This run uses the IHP SG13G2 PDK with a modified .lib file. The gates' delay, capacitance and power values were changed, so the results differ from those of the original IHP SG13G2. The other PDK files (.lef, .gds, wire RC) are unchanged.

===== config.mk =====
export PLATFORM = ihp-sg13g2
export DESIGN_NAME = warmboot_sequencer_flat
export DESIGN_NICKNAME = d
export VERILOG_FILES = /design/src/rtl/warmboot_sequencer_if.sv /design/src/rtl/warmboot_sequencer.sv /design/src/flat_wrapper.sv
export SDC_FILE = /design/constraint.sdc
export NUM_CORES = 1
export LEC_CHECK = 0
export ABC_AREA = 1
export ABC_CLOCK_PERIOD_IN_PS = 1000
export BUFFER_PORTS_ARGS = -buffer_cell sg13g2_buf_2
export CAP_MARGIN = 20
export CORE_MARGIN = 22
export CORE_UTILIZATION = 37
export CTS_CLUSTER_SIZE = 7
export DETAILED_ROUTE_END_ITERATION = 6
export GPL_TIMING_DRIVEN = 0
export LIB_FILES = /design/modified/sg13g2_stdcell_typ_1p20V_25C.lib
export PLACE_DENSITY = 0.56
export SLEW_MARGIN = 20
export SYNTH_ARGS = -nofsm -noshare
export SYNTH_HDL_FRONTEND = slang
export SYNTH_SLANG_ARGS = --single-unit

===== constraint.sdc =====
create_clock -name clk_48mhz -period 1 [get_ports clk_48mhz]
set_input_delay 0.1 -clock clk_48mhz [delete_from_list [all_inputs] [get_ports clk_48mhz]]
set_output_delay 0.1 -clock clk_48mhz [all_outputs]
set_load 0.02 [all_outputs]

===== src/rtl/warmboot_sequencer_if.sv =====
// Signal bundle between the bootloader/board top and the warm-boot sequencer.
// The master drives the request and USB status; the slave (sequencer) drives pull-up and SB_WARMBOOT.
interface warmboot_sequencer_if;
  logic boot_req;
  logic pll_lock;
  logic usb_tx_en;
  logic pu_en;
  logic wb_s1;
  logic wb_s0;
  logic wb_boot;
  logic busy;

  modport master (
    output boot_req, pll_lock, usb_tx_en,
    input  pu_en, wb_s1, wb_s0, wb_boot, busy
  );

  modport slave (
    input  boot_req, pll_lock, usb_tx_en,
    output pu_en, wb_s1, wb_s0, wb_boot, busy
  );
endinterface


===== src/rtl/warmboot_sequencer.sv =====
// Sequences a clean warm reboot: drain USB TX, detach from host by dropping the D+ pull-up,
// present the image select to SB_WARMBOOT, then fire BOOT. FIRE is terminal until reset.
module warmboot_sequencer #(
  parameter int unsigned CNT_W         = 20,
  parameter int unsigned QUIET_CYCLES  = 4800,
  parameter int unsigned DRAIN_TIMEOUT = 480000,
  parameter int unsigned DETACH_CYCLES = 480000,
  parameter int unsigned ARM_CYCLES    = 16,
  parameter logic [1:0]  IMAGE_SEL     = 2'b01
) (
  input  logic                 clk_48mhz,
  input  logic                 reset_n,
  warmboot_sequencer_if.slave  bus_io
);

  if (QUIET_CYCLES == 0 || DRAIN_TIMEOUT == 0 || DETACH_CYCLES == 0 || ARM_CYCLES == 0)
  begin : g_zero_check
    $error("warmboot_sequencer: *_CYCLES parameters must be non-zero");
  end

  if ((64'(QUIET_CYCLES) >= (64'(1) << CNT_W)) || (64'(DRAIN_TIMEOUT) >= (64'(1) << CNT_W)) ||
      (64'(DETACH_CYCLES) >= (64'(1) << CNT_W)) || (64'(ARM_CYCLES) >= (64'(1) << CNT_W)))
  begin : g_width_check
    $error("warmboot_sequencer: *_CYCLES parameters must fit in CNT_W bits");
  end

  localparam logic [CNT_W-1:0] QuietLast  = CNT_W'(QUIET_CYCLES - 1);
  localparam logic [CNT_W-1:0] DrainLast  = CNT_W'(DRAIN_TIMEOUT - 1);
  localparam logic [CNT_W-1:0] DetachLast = CNT_W'(DETACH_CYCLES - 1);
  localparam logic [CNT_W-1:0] ArmLast    = CNT_W'(ARM_CYCLES - 1);
  localparam logic [CNT_W-1:0] CntOne     = CNT_W'(1);

  typedef enum logic [2:0] {StIdle, StDrain, StDetach, StArm, StFire} state_e;

  state_e           state_q, state_d;
  logic [CNT_W-1:0] cnt_q, cnt_d;
  logic [CNT_W-1:0] quiet_q, quiet_d;
  logic             lock_seen_q;
  logic             boot_q;
  logic             boot_edge;

  logic             pu_en_q, pu_en_d;
  logic [1:0]       sel_q, sel_d;
  logic             wb_boot_q, wb_boot_d;
  logic             busy_q, busy_d;

  // boot_q resets high so a request held through reset never counts as an edge.
  assign boot_edge = bus_io.boot_req & ~boot_q;

  always_ff @(posedge clk_48mhz or negedge reset_n) begin
    if (!reset_n) begin
      state_q     <= StIdle;
      cnt_q       <= '0;
      quiet_q     <= '0;
      lock_seen_q <= 1'b0;
      boot_q      <= 1'b1;
      pu_en_q     <= 1'b0;
      sel_q       <= 2'b00;
      wb_boot_q   <= 1'b0;
      busy_q      <= 1'b0;
    end else begin
      state_q     <= state_d;
      cnt_q       <= cnt_d;
      quiet_q     <= quiet_d;
      lock_seen_q <= lock_seen_q | bus_io.pll_lock;
      boot_q      <= bus_io.boot_req;
      pu_en_q     <= pu_en_d;
      sel_q       <= sel_d;
      wb_boot_q   <= wb_boot_d;
      busy_q      <= busy_d;
    end
  end

  always_comb begin
    state_d = state_q;
    cnt_d   = cnt_q;
    quiet_d = quiet_q;
    unique case (state_q)
      StIdle: begin
        if (boot_edge && lock_seen_q) begin
          cnt_d   = '0;
          quiet_d = '0;
          state_d = StDrain;
        end
      end
      StDrain: begin
        cnt_d   = cnt_q + CntOne;
        quiet_d = bus_io.usb_tx_en ? '0 : quiet_q + CntOne;
        if ((!bus_io.usb_tx_en && quiet_q == QuietLast) || cnt_q == DrainLast) begin
          cnt_d   = '0;
          state_d = StDetach;
        end
      end
      StDetach: begin
        cnt_d = cnt_q + CntOne;
        if (cnt_q == DetachLast) begin
          cnt_d   = '0;
          state_d = StArm;
        end
      end
      StArm: begin
        cnt_d = cnt_q + CntOne;
        if (cnt_q == ArmLast) begin
          cnt_d   = '0;
          state_d = StFire;
        end
      end
      StFire: begin
        // Device reconfigures from here; nothing but reset leaves this state.
        state_d = StFire;
      end
      default: state_d = StIdle;
    endcase
  end

  always_comb begin
    pu_en_d   = 1'b0;
    sel_d     = 2'b00;
    wb_boot_d = 1'b0;
    busy_d    = 1'b1;
    unique case (state_q)
      StIdle: begin
        pu_en_d = lock_seen_q;
        busy_d  = 1'b0;
      end
      StDrain:  pu_en_d = 1'b1;
      StDetach: pu_en_d = 1'b0;
      StArm:    sel_d   = IMAGE_SEL;
      StFire: begin
        sel_d     = IMAGE_SEL;
        wb_boot_d = 1'b1;
      end
      default:  busy_d  = 1'b0;
    endcase
  end

  assign bus_io.pu_en   = pu_en_q;
  assign bus_io.wb_s1   = sel_q[1];
  assign bus_io.wb_s0   = sel_q[0];
  assign bus_io.wb_boot = wb_boot_q;
  assign bus_io.busy    = busy_q;

endmodule


===== src/flat_wrapper.sv =====
// flat-port wrapper written by rule: the top's interface ports become plain ports
module warmboot_sequencer_flat 
#(
  parameter int unsigned CNT_W         = 20,
  parameter int unsigned QUIET_CYCLES  = 4800,
  parameter int unsigned DRAIN_TIMEOUT = 480000,
  parameter int unsigned DETACH_CYCLES = 480000,
  parameter int unsigned ARM_CYCLES    = 16,
  parameter logic [1:0]  IMAGE_SEL     = 2'b01
)
  (clk_48mhz, reset_n, bus_io_boot_req, bus_io_pll_lock, bus_io_usb_tx_en, bus_io_pu_en, bus_io_wb_s1, bus_io_wb_s0, bus_io_wb_boot, bus_io_busy);
  warmboot_sequencer_if bus_io_i ();
  input  logic clk_48mhz;
  input  logic reset_n;
  input wire logic [$bits(bus_io_i.boot_req)-1:0] bus_io_boot_req;
  input wire logic [$bits(bus_io_i.pll_lock)-1:0] bus_io_pll_lock;
  input wire logic [$bits(bus_io_i.usb_tx_en)-1:0] bus_io_usb_tx_en;
  output wire logic [$bits(bus_io_i.pu_en)-1:0] bus_io_pu_en;
  output wire logic [$bits(bus_io_i.wb_s1)-1:0] bus_io_wb_s1;
  output wire logic [$bits(bus_io_i.wb_s0)-1:0] bus_io_wb_s0;
  output wire logic [$bits(bus_io_i.wb_boot)-1:0] bus_io_wb_boot;
  output wire logic [$bits(bus_io_i.busy)-1:0] bus_io_busy;
  assign bus_io_i.boot_req = bus_io_boot_req;
  assign bus_io_i.pll_lock = bus_io_pll_lock;
  assign bus_io_i.usb_tx_en = bus_io_usb_tx_en;
  assign bus_io_pu_en = bus_io_i.pu_en;
  assign bus_io_wb_s1 = bus_io_i.wb_s1;
  assign bus_io_wb_s0 = bus_io_i.wb_s0;
  assign bus_io_wb_boot = bus_io_i.wb_boot;
  assign bus_io_busy = bus_io_i.busy;
  warmboot_sequencer #(.CNT_W(CNT_W), .QUIET_CYCLES(QUIET_CYCLES), .DRAIN_TIMEOUT(DRAIN_TIMEOUT), .DETACH_CYCLES(DETACH_CYCLES), .ARM_CYCLES(ARM_CYCLES), .IMAGE_SEL(IMAGE_SEL)) u_core (.clk_48mhz(clk_48mhz), .reset_n(reset_n), .bus_io(bus_io_i));
endmodule

===== ihp-sg13g2_excerpts/config.mk =====
# Some lines of ihp-sg13g2/config.mk
# A value set with ?= is a default, which the design's own settings replace.
export DONT_USE_CELLS += \
sg13g2_lgcp_1 \
sg13g2_sighold \
sg13g2_slgcp_1 \
sg13g2_dfrbp_2
export IO_PLACER_V ?= Metal2
export IO_PLACER_H ?= Metal3
export MIN_ROUTING_LAYER    ?= Metal2
export MAX_ROUTING_LAYER    ?= Metal5

===== ihp-sg13g2_excerpts/tech.lef =====
# Some lines of ihp-sg13g2/lef/sg13g2_tech.lef
LAYER Metal2
  TYPE ROUTING ;
  DIRECTION VERTICAL ;
  PITCH 0.48 ;
  WIDTH 0.20 ;
END Metal2
LAYER Metal3
  TYPE ROUTING ;
  DIRECTION HORIZONTAL ;
  PITCH 0.42 ;
  WIDTH 0.20 ;
END Metal3
LAYER Metal4
  TYPE ROUTING ;
  DIRECTION VERTICAL ;
  PITCH 0.48 ;
  WIDTH 0.20 ;
END Metal4
LAYER Metal5
  TYPE ROUTING ;
  DIRECTION HORIZONTAL ;
  PITCH 0.42 ;
  WIDTH 0.20 ;
END Metal5
# Some lines of ihp-sg13g2/lef/sg13g2_stdcell.lef
SITE CoreSite
  CLASS CORE ;
  SIZE 0.48 BY 3.78 ;
END CoreSite

===== ihp-sg13g2_excerpts/setRC.tcl =====
# Some lines of ihp-sg13g2/setRC.tcl
# Resistance in kohm and capacitance in pF, per um of wire. Final timing uses extracted values instead.
set_layer_rc -layer Metal2 -resistance 2.53519E-03 -capacitance 1.69121E-04
set_layer_rc -layer Metal3 -resistance 1.54329E-03 -capacitance 1.82832E-04
set_layer_rc -layer Metal4 -resistance 6.31424E-04 -capacitance 1.66454E-04
set_layer_rc -layer Metal5 -resistance 6.84051E-04 -capacitance 8.57431E-05
set_wire_rc -signal -resistance 2.07259E-03 -capacitance 1.73072E-04
set_wire_rc -clock -resistance 2.48603E-03 -capacitance 1.44812E-04

===== ihp-sg13g2_excerpts/modified/cells.lib =====
/* Modified .lib (not the original IHP SG13G2 values) */
/* An excerpt, not the whole library; the values are the modified ones that the flow read. It holds,
   for a selection of cell families, the type with the most instances after synthesis of run 1. Some
   cells of the worst setup path after layout of run 1 are included. Some of that path's arcs have
   their delay table, with only the index points near the path's slews and loads. Further tables are
   examples, with their first few index points only. Other cells, attributes and tables are omitted.
   */
/* /design/modified/sg13g2_stdcell_typ_1p20V_25C.lib (modified) */
library (sg13g2_stdcell_typ_1p20V_25C) {
  delay_model : table_lookup;
  capacitive_load_unit (1,pf);
  leakage_power_unit : "1pW";
  time_unit : "1ns";
  voltage_unit : "1V";
  nom_voltage : 1.2;
  power_lut_template (POWER_7x7ds1) {
    variable_1 : input_transition_time;
    variable_2 : total_output_net_capacitance;
  }
  lu_table_template (TIMING_DELAY_7x7ds1) {
    variable_1 : input_net_transition;
    variable_2 : total_output_net_capacitance;
  }
  power_lut_template (passive_POWER_7x1ds1) {
    variable_1 : input_transition_time;
  }
  cell (sg13g2_a21oi_1) {
    area : 9.072;
    cell_leakage_power : 116.767;
    pin (Y) {
      direction : "output";
      function : "!((A1*A2)+B1)";
      timing () {
        related_pin : "A1";
        timing_sense : negative_unate;
        timing_type : combinational;
        cell_rise (TIMING_DELAY_7x7ds1) {
          index_1 ("0.0186, 0.0966");
          index_2 ("0.001, 0.0234");
          values ( \
            "0.0342444, 0.130453", \
            "0.0530329, 0.154148" \
          );
        }
      }
    }
    pin (A1) {
      direction : "input";
      capacitance : 0.00298378;
      rise_capacitance : 0.00295606;
      fall_capacitance : 0.0030115;
    }
    pin (A2) {
      direction : "input";
      capacitance : 0.003019;
      rise_capacitance : 0.00306486;
      fall_capacitance : 0.00297313;
    }
    pin (B1) {
      direction : "input";
      capacitance : 0.00284951;
      rise_capacitance : 0.00291931;
      fall_capacitance : 0.00277971;
    }
  }
  cell (sg13g2_and3_1) {
    area : 12.7008;
    cell_leakage_power : 131.996;
    pin (X) {
      direction : "output";
      function : "(A*B*C)";
      timing () {
        related_pin : "B";
        timing_sense : positive_unate;
        timing_type : combinational;
        cell_rise (TIMING_DELAY_7x7ds1) {
          index_1 ("0.0186, 0.0966, 0.174");
          index_2 ("0.001, 0.0234");
          values ( \
            "0.0574808, 0.101252", \
            "0.075273, 0.119462", \
            "0.0884825, 0.133637" \
          );
        }
      }
    }
    pin (A) {
      direction : "input";
      capacitance : 0.00337251;
      rise_capacitance : 0.00336304;
      fall_capacitance : 0.00338196;
    }
    pin (B) {
      direction : "input";
      capacitance : 0.00334417;
      rise_capacitance : 0.00340018;
      fall_capacitance : 0.00328815;
    }
    pin (C) {
      direction : "input";
      capacitance : 0.0033549;
      rise_capacitance : 0.00342689;
      fall_capacitance : 0.00328291;
    }
  }
  cell (sg13g2_buf_1) {
    area : 7.2576;
    cell_leakage_power : 122.452;
    pin (X) {
      direction : "output";
      function : "A";
    }
    pin (A) {
      direction : "input";
      capacitance : 0.00323665;
      rise_capacitance : 0.0032786;
      fall_capacitance : 0.00319469;
    }
  }
  cell (sg13g2_buf_4) {
    area : 14.5152;
    pin (X) {
      direction : "output";
      function : "A";
      timing () {
        related_pin : "A";
        timing_sense : positive_unate;
        timing_type : combinational;
        cell_fall (TIMING_DELAY_7x7ds1) {
          index_1 ("0.0186, 0.0966");
          index_2 ("0.001, 0.0936, 0.156");
          values ( \
            "0.0537024, 0.108916, 0.139371", \
            "0.0858668, 0.141947, 0.172537" \
          );
        }
      }
    }
    pin (A) {
      direction : "input";
      capacitance : 0.00529407;
      rise_capacitance : 0.00551866;
      fall_capacitance : 0.00506951;
    }
  }
  cell (sg13g2_dfrbpq_1) {
    area : 48.9888;
    cell_leakage_power : 290.994;
    pin (Q) {
      direction : "output";
      function : "IQ";
    }
    pin (CLK) {
      direction : "input";
      capacitance : 0.00396064;
      rise_capacitance : 0.00424617;
      fall_capacitance : 0.00362752;
      internal_power () {
        rise_power (passive_POWER_7x1ds1) {
          index_1 ("0.0186, 0.0966");
          values ( \
            "0.00718042, 0.00692933" \
          );
        }
      }
    }
    pin (D) {
      direction : "input";
      capacitance : 0.00203006;
      rise_capacitance : 0.00201563;
      fall_capacitance : 0.0020445;
    }
    pin (RESET_B) {
      direction : "input";
      capacitance : 0.00727392;
      rise_capacitance : 0.00728812;
      fall_capacitance : 0.00726208;
    }
    ff (IQ,IQN) {
      clear : "RESET_B'";
      clocked_on : "CLK";
      next_state : "D";
    }
  }
  cell (sg13g2_dfrbpq_2) {
    area : 50.8032;
    pin (Q) {
      direction : "output";
      function : "IQ";
      timing () {
        related_pin : "CLK";
        timing_sense : non_unate;
        timing_type : rising_edge;
        cell_rise (TIMING_DELAY_7x7ds1) {
          index_1 ("0.0186, 0.0966");
          index_2 ("0.001, 0.0468");
          values ( \
            "0.130634, 0.186611", \
            "0.159922, 0.215892" \
          );
        }
      }
    }
    pin (CLK) {
      direction : "input";
      capacitance : 0.00397406;
      rise_capacitance : 0.00426007;
      fall_capacitance : 0.00364037;
    }
    pin (D) {
      direction : "input";
      capacitance : 0.00203529;
      rise_capacitance : 0.00202106;
      fall_capacitance : 0.00204953;
    }
    pin (RESET_B) {
      direction : "input";
      capacitance : 0.00733693;
      rise_capacitance : 0.00735174;
      fall_capacitance : 0.00732459;
    }
    ff (IQ,IQN) {
      clear : "RESET_B'";
      clocked_on : "CLK";
      next_state : "D";
    }
  }
  cell (sg13g2_inv_1) {
    area : 5.4432;
    cell_leakage_power : 34.0217;
    pin (Y) {
      direction : "output";
      function : "!(A)";
      timing () {
        related_pin : "A";
        timing_sense : negative_unate;
        timing_type : combinational;
        cell_rise (TIMING_DELAY_7x7ds1) {
          index_1 ("0.0186, 0.0966, 0.174");
          index_2 ("0.001, 0.0234");
          values ( \
            "0.0123388, 0.0509381", \
            "0.0239, 0.0764274", \
            "0.0296756, 0.096618" \
          );
        }
      }
      internal_power () {
        related_pin : "A";
        rise_power (POWER_7x7ds1) {
          index_1 ("0.0186, 0.0966");
          index_2 ("0.001, 0.0234");
          values ( \
            "0.000850287, 0.00109342", \
            "0.000850035, 0.000958076" \
          );
        }
      }
    }
    pin (A) {
      direction : "input";
      capacitance : 0.0041578;
      rise_capacitance : 0.00423284;
      fall_capacitance : 0.00408278;
    }
  }
  cell (sg13g2_nand2_1) {
    area : 7.2576;
    cell_leakage_power : 64.9965;
    pin (Y) {
      direction : "output";
      function : "!(A*B)";
    }
    pin (A) {
      direction : "input";
      capacitance : 0.00383829;
      rise_capacitance : 0.00389376;
      fall_capacitance : 0.00378281;
    }
    pin (B) {
      direction : "input";
      capacitance : 0.0039609;
      rise_capacitance : 0.00411772;
      fall_capacitance : 0.00380407;
    }
  }
  cell (sg13g2_nand4_1) {
    area : 10.8864;
    pin (Y) {
      direction : "output";
      function : "!(A*B*C*D)";
      timing () {
        related_pin : "A";
        timing_sense : negative_unate;
        timing_type : combinational;
        cell_fall (TIMING_DELAY_7x7ds1) {
          index_1 ("0.0186, 0.0966, 0.174");
          index_2 ("0.001, 0.0234, 0.039");
          values ( \
            "0.0388567, 0.160623, 0.243926", \
            "0.056633, 0.183261, 0.266876", \
            "0.069158, 0.205867, 0.290008" \
          );
        }
      }
    }
    pin (A) {
      direction : "input";
      capacitance : 0.00381847;
      rise_capacitance : 0.00386029;
      fall_capacitance : 0.00377664;
    }
    pin (B) {
      direction : "input";
      capacitance : 0.00400375;
      rise_capacitance : 0.00413228;
      fall_capacitance : 0.00387521;
    }
    pin (C) {
      direction : "input";
      capacitance : 0.00402866;
      rise_capacitance : 0.0041741;
      fall_capacitance : 0.00388323;
    }
    pin (D) {
      direction : "input";
      capacitance : 0.00398912;
      rise_capacitance : 0.00415129;
      fall_capacitance : 0.00382697;
    }
  }
  cell (sg13g2_nor2_1) {
    area : 7.2576;
    cell_leakage_power : 57.2172;
    pin (Y) {
      direction : "output";
      function : "!(A+B)";
      internal_power () {
        related_pin : "B";
        rise_power (POWER_7x7ds1) {
          index_1 ("0.0186, 0.0966, 0.174");
          index_2 ("0.001, 0.0234");
          values ( \
            "0.00188939, 0.00224278", \
            "0.00181883, 0.00202853", \
            "0.00194916, 0.00200982" \
          );
        }
      }
    }
    pin (A) {
      direction : "input";
      capacitance : 0.00386166;
      rise_capacitance : 0.00382547;
      fall_capacitance : 0.00389786;
    }
    pin (B) {
      direction : "input";
      capacitance : 0.00370721;
      rise_capacitance : 0.00380082;
      fall_capacitance : 0.00361358;
    }
  }
  cell (sg13g2_nor2b_2) {
    area : 12.7008;
    pin (Y) {
      direction : "output";
      function : "!(A+!B_N)";
      timing () {
        related_pin : "A";
        timing_sense : negative_unate;
        timing_type : combinational;
        cell_rise (TIMING_DELAY_7x7ds1) {
          index_1 ("0.0186, 0.0966, 0.174, 0.3294, 0.6408");
          index_2 ("0.001, 0.0468, 0.078");
          values ( \
            "0.025192, 0.136873, 0.210815", \
            "0.0420703, 0.165839, 0.239897", \
            "0.0505966, 0.193374, 0.268488", \
            "0.0624441, 0.240804, 0.323763", \
            "0.0777201, 0.312395, 0.414882" \
          );
        }
      }
    }
    pin (A) {
      direction : "input";
      capacitance : 0.007203;
      rise_capacitance : 0.00740153;
      fall_capacitance : 0.00700447;
    }
    pin (B_N) {
      direction : "input";
      capacitance : 0.0034042;
      rise_capacitance : 0.00346078;
      fall_capacitance : 0.00334762;
    }
  }
  cell (sg13g2_o21ai_1) {
    area : 9.072;
    cell_leakage_power : 102.578;
    pin (Y) {
      direction : "output";
      function : "!((A1+A2)*B1)";
      timing () {
        related_pin : "A1";
        timing_sense : negative_unate;
        timing_type : combinational;
        cell_rise (TIMING_DELAY_7x7ds1) {
          index_1 ("0.0186, 0.0966");
          index_2 ("0.001, 0.0234, 0.039");
          values ( \
            "0.0407733, 0.136412, 0.2019", \
            "0.0581625, 0.15618, 0.22184" \
          );
        }
      }
    }
    pin (A1) {
      direction : "input";
      capacitance : 0.00411329;
      rise_capacitance : 0.0042263;
      fall_capacitance : 0.00400028;
    }
    pin (A2) {
      direction : "input";
      capacitance : 0.00407553;
      rise_capacitance : 0.0043036;
      fall_capacitance : 0.00384747;
    }
    pin (B1) {
      direction : "input";
      capacitance : 0.00391575;
      rise_capacitance : 0.00402554;
      fall_capacitance : 0.00380596;
    }
  }
  cell (sg13g2_tielo) {
    area : 7.2576;
    cell_leakage_power : 58.4265;
    pin (L_LO) {
      direction : "output";
      function : "0";
    }
  }
  cell (sg13g2_xnor2_1) {
    area : 14.5152;
    cell_leakage_power : 233.72;
    pin (Y) {
      direction : "output";
      function : "!(A^B)";
      timing () {
        related_pin : "A";
        timing_sense : non_unate;
        timing_type : combinational;
        cell_rise (TIMING_DELAY_7x7ds1) {
          index_1 ("0.0186, 0.0966");
          index_2 ("0.001, 0.0234");
          values ( \
            "0.042429, 0.145404", \
            "0.0639115, 0.170495" \
          );
        }
      }
    }
    pin (A) {
      direction : "input";
      capacitance : 0.00640884;
      rise_capacitance : 0.00644668;
      fall_capacitance : 0.006371;
    }
    pin (B) {
      direction : "input";
      capacitance : 0.00580067;
      rise_capacitance : 0.00582496;
      fall_capacitance : 0.00577639;
    }
  }
}

The following results are with the modified .lib, not the original.
# == Cells and area after synthesis of run 1, for the excerpt's cell types ==
# synth_cells_by_type
lib_cell,count,total_area_um2
inv_1,53,288.5
dfrbpq_1,49,2400.5
nor2_1,34,246.8
nand2_1,25,181.4
o21ai_1,17,154.2
nand4_1,14,152.4
a21oi_1,14,127.0
and3_1,9,114.3
buf_1,3,21.8
xnor2_1,2,29.0
nor2b_2,2,25.4
tielo,1,7.3
types not in the excerpt (14),72,725.8
all cells,295,4474.3

# == Cell delays on the worst setup path of the routed design of run 1 ==
# With extracted wires. A load is pins plus wire; the timer also models wire resistance, so a delay can differ from the table's value at that load.
# layout_path_start
path_kind,register to register
launch_clock_arrival_ns,0.2152
# layout_path_arcs
lib_cell,pins,edge_in_out,wire_delay_in_ns,in_slew_ns,load_pF,cell_delay_ns
dfrbpq_2,CLK->Q,rise->rise,0.0000,0.0474,0.0145,0.1579
nand2_2,B->Y,rise->fall,0.0002,0.0333,0.0121,0.0426
nor2_2,A->Y,fall->rise,0.0001,0.0330,0.0219,0.0877
nand4_1,A->Y,rise->fall,0.0003,0.0868,0.0060,0.0828
buf_4,A->X,fall->fall,0.0000,0.0734,0.0303,0.0938
nor2b_2,A->Y,fall->rise,0.0003,0.0326,0.0108,0.0525
nand4_1,A->Y,rise->fall,0.0001,0.0507,0.0215,0.1594
nor2b_2,A->Y,fall->rise,0.0003,0.1785,0.0165,0.0995
nand4_1,A->Y,rise->fall,0.0001,0.0860,0.0045,0.0741
nand2_1,A->Y,fall->rise,0.0000,0.0639,0.0051,0.0333
and3_1,B->X,rise->rise,0.0001,0.0263,0.0038,0.0647
# layout_capture
arrival_ns,1.1651
required_time_ns,1.1316
slack_ns,-0.0335

The following results are with the modified .lib, not the original.
==> metrics.log, run 1 <==
INFO  metric grt_util_all_layers = 0.0467
INFO  metric worst-endpoint-arrival = 1170 ps
INFO  metric area_growth = 18.3%
INFO  metric cp_data_required_time = 1130 ps
INFO  metric place_inst = 314
INFO  metric well_tap_count = 0
INFO  metric postLayoutSetupSlackWorst = -33.5 ps
INFO  metric clock_path_buffers = 2
INFO  metric antenna_found_initial = 0
INFO  metric largest_family_of_logic_cells_by_synthesized_area = simple AND/OR/NAND/NOR gates
INFO  metric top_level_ports = 10
INFO  metric fill_cells = 711
INFO  metric synth_nets = 300
INFO  metric initial_utilization = 0.386
INFO  metric drt_iter0_drc = 121
INFO  metric vias = 2227
INFO  metric post-route-cell-area = 0.00529 mm^2
INFO  metric finalWorstPathRequiredPeriod = 1030 ps
INFO  metric skew_final = 4.99 ps
INFO  metric synth-warning-count = 1
INFO  metric route.antenna.remaining_nets = 0
INFO  metric timing.critical_path.cells = nand2_2, nor2_2, nand4_1, buf_4, nor2b_2, nand4_1, nor2b_2, nand4_1, nand2_1, and3_1
INFO  metric pin_count_of_the_biggest_net_entering_global_routing = 9
INFO  metric worst_hold_path_type = in -> reg
INFO  metric clkTransAtPathRegs = 50 ps
INFO  metric die_width = 154 um
INFO  metric final_hold_viol_count = 0
INFO  metric die-height = 154 um
INFO  metric final_layout_size_suffix_gt1_frac = 0.193
INFO  metric final_max_slew_viol_count = 0
INFO  metric timing.setup.critical_path_class = reg -> reg
INFO  metric tritoncts.num_buffers = 9
INFO  metric post_synth_num_cell_types = 26
INFO  metric worst_setup_path_start_kind = register
INFO  metric num-nets-final = 373
INFO  metric drt_drc_violations_left = 0
INFO  metric dpl.hpwl = 5600 um
INFO  metric placement.io_buffers = 8
INFO  metric cts_sinks = 49
INFO  metric wl_per_cell = 21.5 um
INFO  metric min_period_over_period = 1.03
INFO  metric total_placed_instance_area = 0.00463 mm^2
INFO  metric drv_fanout = 0
INFO  metric path_common_cell = sg13g2_nand4_1
INFO  metric route.final.wire_length = 8030 um
INFO  metric postSynthAreaPerCell = 15.2 um^2
INFO  metric leakage = 402 nW
INFO  metric insertion_delay = 220 ps
INFO  metric p_per_area = 831 mW/mm^2
INFO  metric grt_pass1_wl = 12600 um
INFO  metric place.gp.congestion = 0.472
INFO  metric synth.mux.area_fraction = 0
INFO  metric hold_slack = 70.3 ps
INFO  metric violations_in_the_final_reports = negative setup slack
INFO  metric worst_pin_slew = 290 ps
INFO  metric max_freq = 968 MHz
INFO  metric ys_ff_latch = 49
INFO  metric synth-compound-area-share = 0.0811
INFO  metric htreeDepth = 3
INFO  metric cts-root-buf = sg13g2_buf_4
INFO  metric core.rowCount = 28
INFO  metric first_global_vias = 2202
INFO  metric die-area = 0.0237 mm^2
INFO  metric synth_cells = 295
INFO  metric drtPass1Iterations = 4
INFO  metric status = complete, but fails checks
INFO  metric max_slew_margin = 0.884
INFO  metric timing.critical_path.fanout_max = 4
INFO  metric tritoncts_clock_tree = built
INFO  metric irDropWorstVdd = 8.51 mV
INFO  metric ys_seq_area_frac = 0.536
INFO  metric synth-xor-area-share = 0.00973
INFO  metric antenna_cells_inserted = 0
INFO  metric via_density_per_instance = 5.97
INFO  metric setup-violations-final = 10
INFO  metric worst_setup_path_end_kind = register
INFO  metric globalRoute.totalOverflow = 0
INFO  metric grt_setup_unrepaired = yes
INFO  metric layoutNonFillerInstCount = 373
INFO  metric core-area = 0.0116 mm^2
INFO  metric yosys.area_share.simple = 0.300
INFO  metric drv_cap = 0
INFO  metric syn-cell-area = 0.00447 mm^2
INFO  metric worst_path_largest_cell_delay = 160 ps
INFO  metric critical_path.slowest_cell = sg13g2_dfrbpq_2
[cells by family after synthesis]
| group | after synthesis |
|---|---|
| simple gates | 148 |
| buf+inv | 57 |
| flops | 49 |
| compound gates | 37 |
| xor+xnor | 3 |
| other cells | 1 |
[worst paths after layout]
kind                                 endpoint  depth (start not counted)  slack, ps          startpoint
setup / recovery             u_core.cnt_q[19]                         10        -30     u_core.cnt_q[1]
max in group asynchronous   u_core.state_q[2]                          4        240             reset_n
hold / removal              u_core.quiet_q[0]                          4         70    bus_io_usb_tx_en
hold reg to reg            u_core.lock_seen_q                          2        230  u_core.lock_seen_q
setup reg to reg             u_core.cnt_q[19]                         10        -30     u_core.cnt_q[1]
min in group asynchronous    u_core.cnt_q[18]                          2        160             reset_n
[cells in the mapped netlist]
cell,count,area [um^2]
sg13g2_buf_1,3,21.8
sg13g2_nor4_1,7,76.2
sg13g2_nand2_1,25,181
sg13g2_and2_1,5,45.4
sg13g2_nor2_1,34,247
sg13g2_nand3b_1,2,25.4
sg13g2_a221oi_1,3,43.5
sg13g2_nor3_2,1,16.3
sg13g2_and3_1,9,114
sg13g2_dfrbpq_1,49,2400
sg13g2_o21ai_1,17,154
sg13g2_inv_2,1,7.26
sg13g2_and2_2,1,10.9
sg13g2_nor2_2,6,65.3
sg13g2_a21o_1,3,38.1
sg13g2_nor2b_2,2,25.4
sg13g2_nand2b_1,2,18.1
sg13g2_a21oi_1,14,127
sg13g2_nand4_1,14,152
sg13g2_tielo,1,7.26
sg13g2_nor3_1,18,163
sg13g2_xnor2_1,2,29.0
sg13g2_inv_1,53,288
sg13g2_nand2_2,1,10.9
sg13g2_nand3_1,21,191
sg13g2_xor2_1,1,14.5
[layer usage]
layer | wire, um | GRT usage | up-vias
Metal5 | 0 | 0 | -
Metal3 | 3530 | 0.0780 | 36
Metal4 | 113 | 0 | 0
Metal1 | - | - | 1171
Metal2 | 4390 | 0.113 | 1020
[worst max-delay path: cells and delay by family, from the launching register on]
kind | cells | cell delay, ps
buffers and inverters | 1 | 90
DFF | 1 | 160
and+or+nand+nor | 9 | 680
[sequential cells by signal, indices dropped and copies added (netlist names)]
| signal | cells |
|---|---|
| u_core.bus_io.wb_boot | 1 |
| u_core.bus_io.busy | 1 |
| u_core.boot_q | 1 |
| u_core.lock_seen_q | 1 |
| u_core.cnt_q | 20 |
| u_core.sel_q | 1 |
| u_core.bus_io.pu_en | 1 |
| u_core.state_q | 3 |
| u_core.quiet_q | 20 |
[what timing repair did]
item                                    CTS  global route
resized for setup                        12            30
pin swaps                                10            17
hold buffers                              2             0
endpoints found under the setup margin   32            39
setup buffers                            27            17
hold endpoints to repair                  2             0
[layout make-up]
type	count	area, um^2	area share
buffer	3	23.6	0.00446
clock buffer	9	131	0.0247
clock inverter	7	38.1	0.00720
inverter	54	308	0.0583
multi-input combinational	188	1860	0.351
sequential	49	2420	0.457
tie	1	7.26	0.00137
timing repair buffer	62	510	0.0963
[cell usage in the layout (no fill, tap or decap), types with 10 or more instances in the layout]
cell	n
sg13g2_a21oi_1	13
sg13g2_buf_1	48
sg13g2_buf_2	12
sg13g2_buf_4	12
sg13g2_dfrbpq_1	39
sg13g2_dfrbpq_2	10
sg13g2_inv_1	55
sg13g2_nand2_1	20
sg13g2_nand3_1	21
sg13g2_nand4_1	14
sg13g2_nor2_1	26
sg13g2_nor2_2	14
sg13g2_nor3_1	15
sg13g2_o21ai_1	17
[power breakdown]
group,internal (W),switching (W)
Combinational,0.000375,0.00120
Sequential,0.00194,0.000103
Clock,0.000210,0.000579
[stage by stage]
stage | worst slack [ps] | util | total power, W | setup TNS (ps)
floorplan | 32.7 | - | 0.00291 | 0
global placement | -130 | 0.393 | 0.00332 | -1660
detailed placement | -131 | 0.399 | 0.00336 | -1640
CTS | -29.3 | 0.437 | 0.00425 | -32.8
global route | -128 | 0.457 | 0.00471 | -1640
finish | -33.5 | 0.457 | 0.00440 | -134
Note: power is estimated with default switching activity, not from simulation.
==> run 2, diff against run 1 <==
Settings changed: ABC_AREA 1 to 0, ABC_CLOCK_PERIOD_IN_PS 1000 to 1250, PLACE_DENSITY 0.56 to 0.54.
Clock period 1 ns to 1.25 ns, I/O delays scaled along.
The following results are with the modified .lib, not the original.
==> metrics.log, run 2 <==
INFO  metric status = finished clean
INFO  metric synth-warning-count = 1 (unchanged)
INFO  metric globalRoute.totalOverflow = 0 (unchanged)
INFO  metric layout_commonest_cell = sg13g2_dfrbpq_1
INFO  metric vias = 2048 (-8.0%)
INFO  metric grt_util_all_layers = 0.0458 (-0.000821)
INFO  metric max_slew_margin = 0.891 (+0.00700)
INFO  metric well_tap_count = 0 (unchanged)
INFO  metric timing.critical_path.cells = nand4_1, buf_1, nor4_1, nand4_1, nor2_1, xnor2_1, nor2_1
INFO  metric num-nets-final = 312 (-16%)
INFO  metric cts_sinks = 49 (unchanged)
INFO  metric cpLargestDelayFamily = simple AND/OR/NAND/NOR gates
INFO  metric finalWorstPathRequiredPeriod = 1170 ps (+132 ps)
INFO  metric synth_nets = 276 (-8.0%)
INFO  metric synth_area_leader_cell = sg13g2_dfrbpq_1
INFO  metric synth_area_leaders = sg13g2_dfrbpq_1 53%, sg13g2_nor2_1 6.4%, sg13g2_xor2_1 5.7%, sg13g2_o21ai_1 4.2%, sg13g2_nand2_1 4.0%
INFO  metric cts-root-buf = sg13g2_buf_4
INFO  metric synth_top_area_frac = 0.528 (-0.00876)
INFO  metric tritoncts.num_buffers = 9 (unchanged)
INFO  metric antenna_found_initial = 0 (unchanged)
INFO  metric route.antenna.remaining_nets = 0 (unchanged)
INFO  metric wl_per_cell = 24.4 um (+13%)
INFO  metric top_level_ports = 10 (unchanged)
INFO  metric pin_count_of_the_biggest_net_entering_global_routing = 9 (unchanged)
INFO  metric clkTransAtPathRegs = 50 ps (about the same)
INFO  metric drt_iter0_drc = 171 (+41%)
INFO  metric layoutNonFillerInstCount = 312 (-16%)
INFO  metric place.gp.congestion = 0.461 (-2.4%)
INFO  metric min_period_over_period = 0.932 (-0.101)
INFO  metric final_hold_viol_count = 0 (unchanged)
INFO  metric p_per_area = 407 mW/mm^2 (-51%)
INFO  metric skew_final = 7.34 ps (+2.35 ps)
INFO  metric max_freq = 858 MHz (-11%)
INFO  metric placement.io_buffers = 8 (unchanged)
INFO  metric mostFrequentLayoutCells = 49 x sg13g2_dfrbpq_1, 38 x sg13g2_nor2_1, 25 x sg13g2_nand2_1
INFO  metric synth.most_common_cell = sg13g2_dfrbpq_1
INFO  metric area_growth = 9.01%
INFO  metric drv_cap = 0 (unchanged)
INFO  metric worst_setup_path_end_kind = register
INFO  metric setup-violations-final = 0 (-10)
INFO  metric worst_pin_slew = 272 ps (-17.6 ps)
INFO  metric worstPathBufferInverterCount = 1 (unchanged)
INFO  metric tritoncts_clock_tree = built
INFO  metric timing.reg2reg.setup_slack = 80 ps (+120 ps)
INFO  metric critical_path.slowest_cell = sg13g2_nor4_1
INFO  metric htreeDepth = 3 (unchanged)
INFO  metric die_width = 155 um (+0.59%)
INFO  metric worst_path_largest_cell_delay = 220 ps (+60 ps)
INFO  metric initial_utilization = 0.376 (-0.0104)
INFO  metric via_density_per_instance = 6.56 (+9.9%)
INFO  metric syn-cell-area = 0.00455 mm^2 (+1.7%)
INFO  metric antenna_cells_inserted = 0 (unchanged)
INFO  metric final_max_slew_viol_count = 0 (unchanged)
INFO  metric final_layout_size_suffix_gt1_frac = 0.103 (-0.0905)
INFO  metric core-area = 0.0121 mm^2 (+4.5%)
INFO  metric ys_ff_latch = 49 (unchanged)
INFO  metric insertion_delay = 220 ps (about the same)
INFO  metric place_inst = 293 (-6.7%)
INFO  metric synth_flop_cell = sg13g2_dfrbpq_1
INFO  metric dpl.hpwl = 5510 um (-1.6%)
INFO  metric ys_top_cells_by_count = 49 x sg13g2_dfrbpq_1, 40 x sg13g2_nor2_1, 25 x sg13g2_nand2_1
INFO  metric route.final.wire_length = 7620 um (-5.1%)
INFO  metric worst_setup_path_start_kind = register
INFO  metric first_global_vias = 2032 (-7.7%)
INFO  metric drv_fanout = 0 (unchanged)
INFO  metric worst_hold_path_type = in -> reg
INFO  metric synth_cells = 271 (-8.1%)
INFO  metric grt_pass1_wl = 12400 um (-1.9%)
INFO  metric post_synth_num_cell_types = 32 (+23%)
INFO  metric ys_seq_area_frac = 0.528 (-0.00876)
INFO  metric layout_top_registers = u_core.cnt_q (20), u_core.quiet_q (20), u_core.state_q (3)
INFO  metric post-route-util = 0.410 (-0.0473)
INFO  metric drtPass1Iterations = 4 (unchanged)
INFO  metric grt_setup_unrepaired = no
INFO  metric cp_data_required_time = 1390 ps (+260 ps)
INFO  metric die-area = 0.0240 mm^2 (+1.2%)
INFO  metric timing.setup.critical_path_class = reg -> reg
INFO  metric drt_drc_violations_left = 0 (unchanged)
INFO  metric timing.critical_path.fanout_max = 5 (+1)
INFO  metric postSynthAreaPerCell = 16.8 um^2 (+11%)
INFO  metric irDropWorstVdd = 2.85 mV (-66%)
INFO  metric die-height = 155 um (+0.59%)
INFO  metric worst-endpoint-arrival = 1300 ps (+130 ps)
INFO  metric clock_path_buffers = 2 (unchanged)
INFO  metric leakage = 454 nW (+13%)
INFO  metric core.rowCount = 29 (+3.6%)
-- run 2: changes by cell type in the layout (fill, tap and decap cells not counted), sizes merged, moves of 3 or more --
cell	delta
inv	-43
buf	-32
xor2	+17
nor3	-10
and3	-7
xnor2	+7
nand3	-5
or4	+5
o21ai	+4
a22oi	+3
-- run 2: cells by family (layout without fill, tap and decap cells) --
logic type                count (synthesis)  after routing  synth area share
xor gates and xnor gates                 27             27            0.0862
buffers and inverters                    18             59            0.0275
other                                     1              1           0.00160
and+or+nand+nor                         134            134             0.268
AOI/OAI and AO/OA                        42             42            0.0885
DFF                                      49             49             0.528
-- run 2: stage by stage --
step | power [W] | hold slack, ps | setup WS, ps | area [um^2] | TNS [ps]
floorplan | 0.00137 | 162 | 255 | 4550 | 0
global placement | 0.00140 | 215 | 95.9 | 4620 | 0
detailed placement | 0.00140 | 214 | -14.8 | 4720 | -74.6
CTS | 0.00205 | 20.2 | 16.0 | 4920 | 0
global route | 0.00211 | 9.31 | 13.1 | 4960 | 0
finish | 0.00202 | 33.5 | 84.9 | 4960 | 0
-- run 2: worst register-to-register path, stage delays in order, from the launching register on --
cell and delay, ps:
sg13g2_dfrbpq_1 180, sg13g2_nand4_1 160, sg13g2_buf_1 160, sg13g2_nor4_1 230, sg13g2_nand4_1 150, sg13g2_nor2_1 90, sg13g2_xnor2_1 80, sg13g2_nor2_1 30
-- run 2: what timing repair did --
action | CTS | global route
endpoints found under the hold margin | 1 | 0
cloned | 0 | 0
endpoints found under the setup margin | 8 | 17
resized for setup | 0 | 5
hold buffers | 1 | 0
pin swaps | 0 | 2
setup buffers | 1 | 1
-- run 2: where the power goes --
part | internal (W) | switching, W
Sequential | 0.00134 | 0.00000220
Combinational | 0.00000731 | 0.0000358
Clock | 0.000168 | 0.000465
Total | 0.00152 | 0.000503
-- run 2: path summary, 6_finish.rpt --
kind	endpoint	depth (start not counted)	startpoint
setup / recovery	u_core.cnt_q[19]	7	u_core.cnt_q[1]
hold / removal	u_core.lock_seen_q	2	bus_io_pll_lock
setup reg to reg	u_core.cnt_q[19]	7	u_core.cnt_q[1]
hold reg to reg	u_core.quiet_q[12]	2	u_core.quiet_q[12]
max in group asynchronous	u_core.sel_q[0]	4	reset_n
min in group asynchronous	u_core.cnt_q[4]	2	reset_n
-- run 2: cell type report --
type                    instances  area [um^2]
fillers                       753         7140
clock buffers                   9          131
multi-input cells             203         2050
repair buffers                 25          205
plain buffers                   7         65.3
inverters                      11         59.9
clock inverters                 7         38.1
tie cells                       1         7.26
flip-flops and latches         49         2400
-- run 2: layer usage --
layer | routed length [um] | up-vias | part of all wire | track usage
Metal5 | 0 | - | 0 | 0
Metal2 | 4140 | 968 | 0.54 | 0.118
Metal3 | 3350 | 27 | 0.44 | 0.0710
Metal4 | 132 | 0 | 0.017 | 0
Metal1 | - | 1053 | - | -
==> run 3, diff against run 2 <==
Settings changed: GPL_TIMING_DRIVEN 0 to default, SETUP_SLACK_MARGIN from default to 0.02.
The following results are with the modified .lib, not the original.
==> metrics.log, run 3 (synthesis gave the netlist of run 2 again) <==
INFO  metric status = finished clean
INFO  metric ff2ff_path_depth = 7 (unchanged)
INFO  metric mostFrequentLayoutCells = 49 x sg13g2_dfrbpq_1, 40 x sg13g2_nor2_1, 25 x sg13g2_nand2_1
INFO  metric min_period_over_period = 0.891 (-0.0407)
INFO  metric cts-root-buf = sg13g2_buf_4
INFO  metric core-area = 0.0121 mm^2 (unchanged)
INFO  metric htreeDepth = 3 (unchanged)
INFO  metric netSwitchingPower = 0.000497 W (-1.3%)
INFO  metric wl_per_cell = 23.1 um (-5.4%)
INFO  metric vias = 1980 (-3.3%)
INFO  metric worst_hold_startpoint = bus_io_usb_tx_en
INFO  metric place_inst = 293 (unchanged)
INFO  metric timing.critical_path.fanout_max = 8 (+3)
INFO  metric max_slew_margin = 0.877 (-0.0147)
INFO  metric timing.setup.critical_path_class = reg -> reg
INFO  metric via_density_per_instance = 6.37 (-3.0%)
INFO  metric layoutNonFillerInstCount = 311 (-0.32%)
INFO  metric antenna_cells_inserted = 0 (unchanged)
INFO  metric worst_setup_path_start_kind = register
INFO  metric drtPass1Iterations = 4 (unchanged)
INFO  metric die_width = 155 um (unchanged)
INFO  metric dpl.hpwl = 5410 um (-1.8%)
INFO  metric placement.io_buffers = 8 (unchanged)
INFO  metric insertion_delay = 230 ps (about the same)
INFO  metric antenna_found_initial = 0 (unchanged)
INFO  metric seq_power_share = 0.667 (+0.002)
INFO  metric clkTransAtPathRegs = 50 ps (about the same)
INFO  metric globalRoute.totalOverflow = 0 (unchanged)
INFO  metric leakage = 456 nW (+0.33%)
INFO  metric route.final.wire_length = 7180 um (-5.7%)
INFO  metric well_tap_count = 0 (unchanged)
INFO  metric pin_count_of_the_biggest_net_entering_global_routing = 9 (unchanged)
INFO  metric layout_top_registers = u_core.cnt_q (20), u_core.quiet_q (20), u_core.state_q (3)
INFO  metric metal3_wirelength = 3150 um (-6.1%)
INFO  metric grt_setup_unrepaired = no
INFO  metric clock_path_buffers = 2 (unchanged)
INFO  metric layout_commonest_cell = sg13g2_dfrbpq_1
INFO  metric die-height = 155 um (unchanged)
INFO  metric grt_util_all_layers = 0.0446 (-0.00121)
INFO  metric cts_sinks = 49 (unchanged)
INFO  metric critical_path.reg2reg.endpoint = u_core.cnt_q[19]
INFO  metric route.antenna.remaining_nets = 0 (unchanged)
INFO  metric worst-endpoint-arrival = 1250 ps (-50 ps)
INFO  metric post_route_setup_tns = 0 ps (unchanged)
INFO  metric final_layout_size_suffix_gt1_frac = 0.0900 (-0.0125)
INFO  metric wl_metal2 = 3890 um (-6.1%)
INFO  metric tritoncts_clock_tree = built
INFO  metric irDropWorstVdd = 3.66 mV (+28%)
INFO  metric worst_pin_slew = 309 ps (+36.9 ps)
INFO  metric initial_utilization = 0.376 (unchanged)
INFO  metric tritoncts.num_buffers = 9 (unchanged)
INFO  metric drt_iter0_drc = 120 (-30%)
INFO  metric die-area = 0.0240 mm^2 (unchanged)
INFO  metric route.metal4.wl = 152 um (+15%)
INFO  metric top_level_ports = 10 (unchanged)
INFO  metric postCtsResizedCells = 0 (unchanged)
INFO  metric clkPwrFrac = 0.312 (-0.002)
INFO  metric setup-violations-final = 0 (unchanged)
INFO  metric num-nets-final = 311 (-0.32%)
INFO  metric sw_share = 0.247 (-0.00265)
INFO  metric fill_cells = 763 (+1.3%)
INFO  metric worst_hold_path_type = in -> reg
INFO  metric cp_data_required_time = 1380 ps (about the same)
INFO  metric grt_pass1_wl = 12000 um (-3.1%)
INFO  metric core.rowCount = 29 (unchanged)
INFO  metric place.gp.congestion = 0.463 (+0.59%)
INFO  metric worst_setup_path_end_kind = register
INFO  metric area_growth = 8.06%
INFO  metric final_hold_viol_count = 0 (unchanged)
INFO  metric hold_path_depth = 4 (+2)
INFO  metric timing.reg2reg.setup_slack = 140 ps (+50 ps)
INFO  metric drv_cap = 0 (unchanged)
INFO  metric pwr-share-comb = 0.021 (about the same)
INFO  metric skew_final = 7.23 ps (-0.111 ps)
INFO  metric final_max_slew_viol_count = 0 (unchanged)
INFO  metric finalWorstPathRequiredPeriod = 1110 ps (-50.8 ps)
INFO  metric power.internal = 0.00152 W (about the same)
INFO  metric p_per_area = 410 mW/mm^2 (+0.62%)
INFO  metric drv_fanout = 0 (unchanged)
INFO  metric first_global_vias = 1999 (-1.6%)
INFO  metric drt_drc_violations_left = 0 (unchanged)
INFO  metric timing.rr.start = u_core.cnt_q[13]
INFO  metric hold_path_end = u_core.quiet_q[1]
INFO  metric max_freq = 897 MHz (+4.6%)
## run 3: cell types whose count changed in the layout (fill, tap and decap cells not counted), sizes merged
cell,previous run,this run
buf,40,38
dlygate4sd3,1,2
## run 3: worst max path at each step
stage | startpoint | endpoint | slack, ps
2_1_floorplan | u_core.state_q[0] | u_core.cnt_q[14] | 250
3_3_place_gp | u_core.cnt_q[13] | u_core.cnt_q[10] | 170
3_5_place_dp | u_core.cnt_q[13] | u_core.cnt_q[15] | 150
4_1_cts | u_core.cnt_q[13] | u_core.cnt_q[19] | 130
5_1_grt | u_core.cnt_q[13] | u_core.cnt_q[19] | 50
6_report | u_core.cnt_q[13] | u_core.cnt_q[19] | 140
## run 3: repair_timing
action | 4_1_cts | 5_1_grt
setup buffers | 0 | 0
hold buffers | 1 | 1
hold endpoints to repair | 1 | 1
## run 3: power groups by stage
stage / combinational (W) / sequential [W] / clock, W
detailed placement: 0.0000403 / 0.00136 / 0
finish: 0.0000417 / 0.00134 / 0.000629
global route: 0.0000472 / 0.00134 / 0.000725
CTS: 0.0000418 / 0.00134 / 0.000663
global placement: 0.0000400 / 0.00136 / 0
floorplan: 0.00000506 / 0.00136 / 0
## run 3: final cells by class
cell class                      count  area (um^2)  area share
Multi-Input combinational cell    203         2020       0.410
Timing Repair Buffer               31          263      0.0535
Sequential cell                    49         2400       0.488
Clock inverter                      7         38.1     0.00775
Clock buffer                        9          131      0.0266
Inverter                           11         59.9      0.0122
Tie cell                            1         7.26     0.00148
## run 3: layer usage
layer / global-route usage / vias up / part of all wire
Metal2: 0.117 / 897 / 0.54
Metal4: 0.000385 / 0 / 0.021
Metal1: - / 1052 / -
Metal3: 0.0673 / 31 / 0.44
Metal5: 0 / - / 0
## run 3: through the flow
| stage | utilization | hold WS (ps) | setup slack (ps) | total power, W | area, um^2 |
|---|---|---|---|---|---|
| after detailed placement | 0.390 | 220 | 152 | 0.00140 | 4710 |
| after floorplan | - | 162 | 255 | 0.00137 | 4550 |
| after CTS | 0.405 | 7.89 | 133 | 0.00205 | 4900 |
| after global routing | 0.406 | 85.6 | 53.6 | 0.00211 | 4920 |
| final | 0.406 | 90.7 | 136 | 0.00201 | 4920 |
| after global placement | 0.390 | 219 | 166 | 0.00140 | 4710 |
## run 3: worst max-delay path, cell delays in order (launching register included)
cell and delay, ps:
sg13g2_dfrbpq_1 180, sg13g2_or4_1 140, sg13g2_nor3_1 250, sg13g2_a22oi_1 140, sg13g2_nand3_1 70, sg13g2_and2_1 80, sg13g2_buf_2 120, sg13g2_nor2_1 40
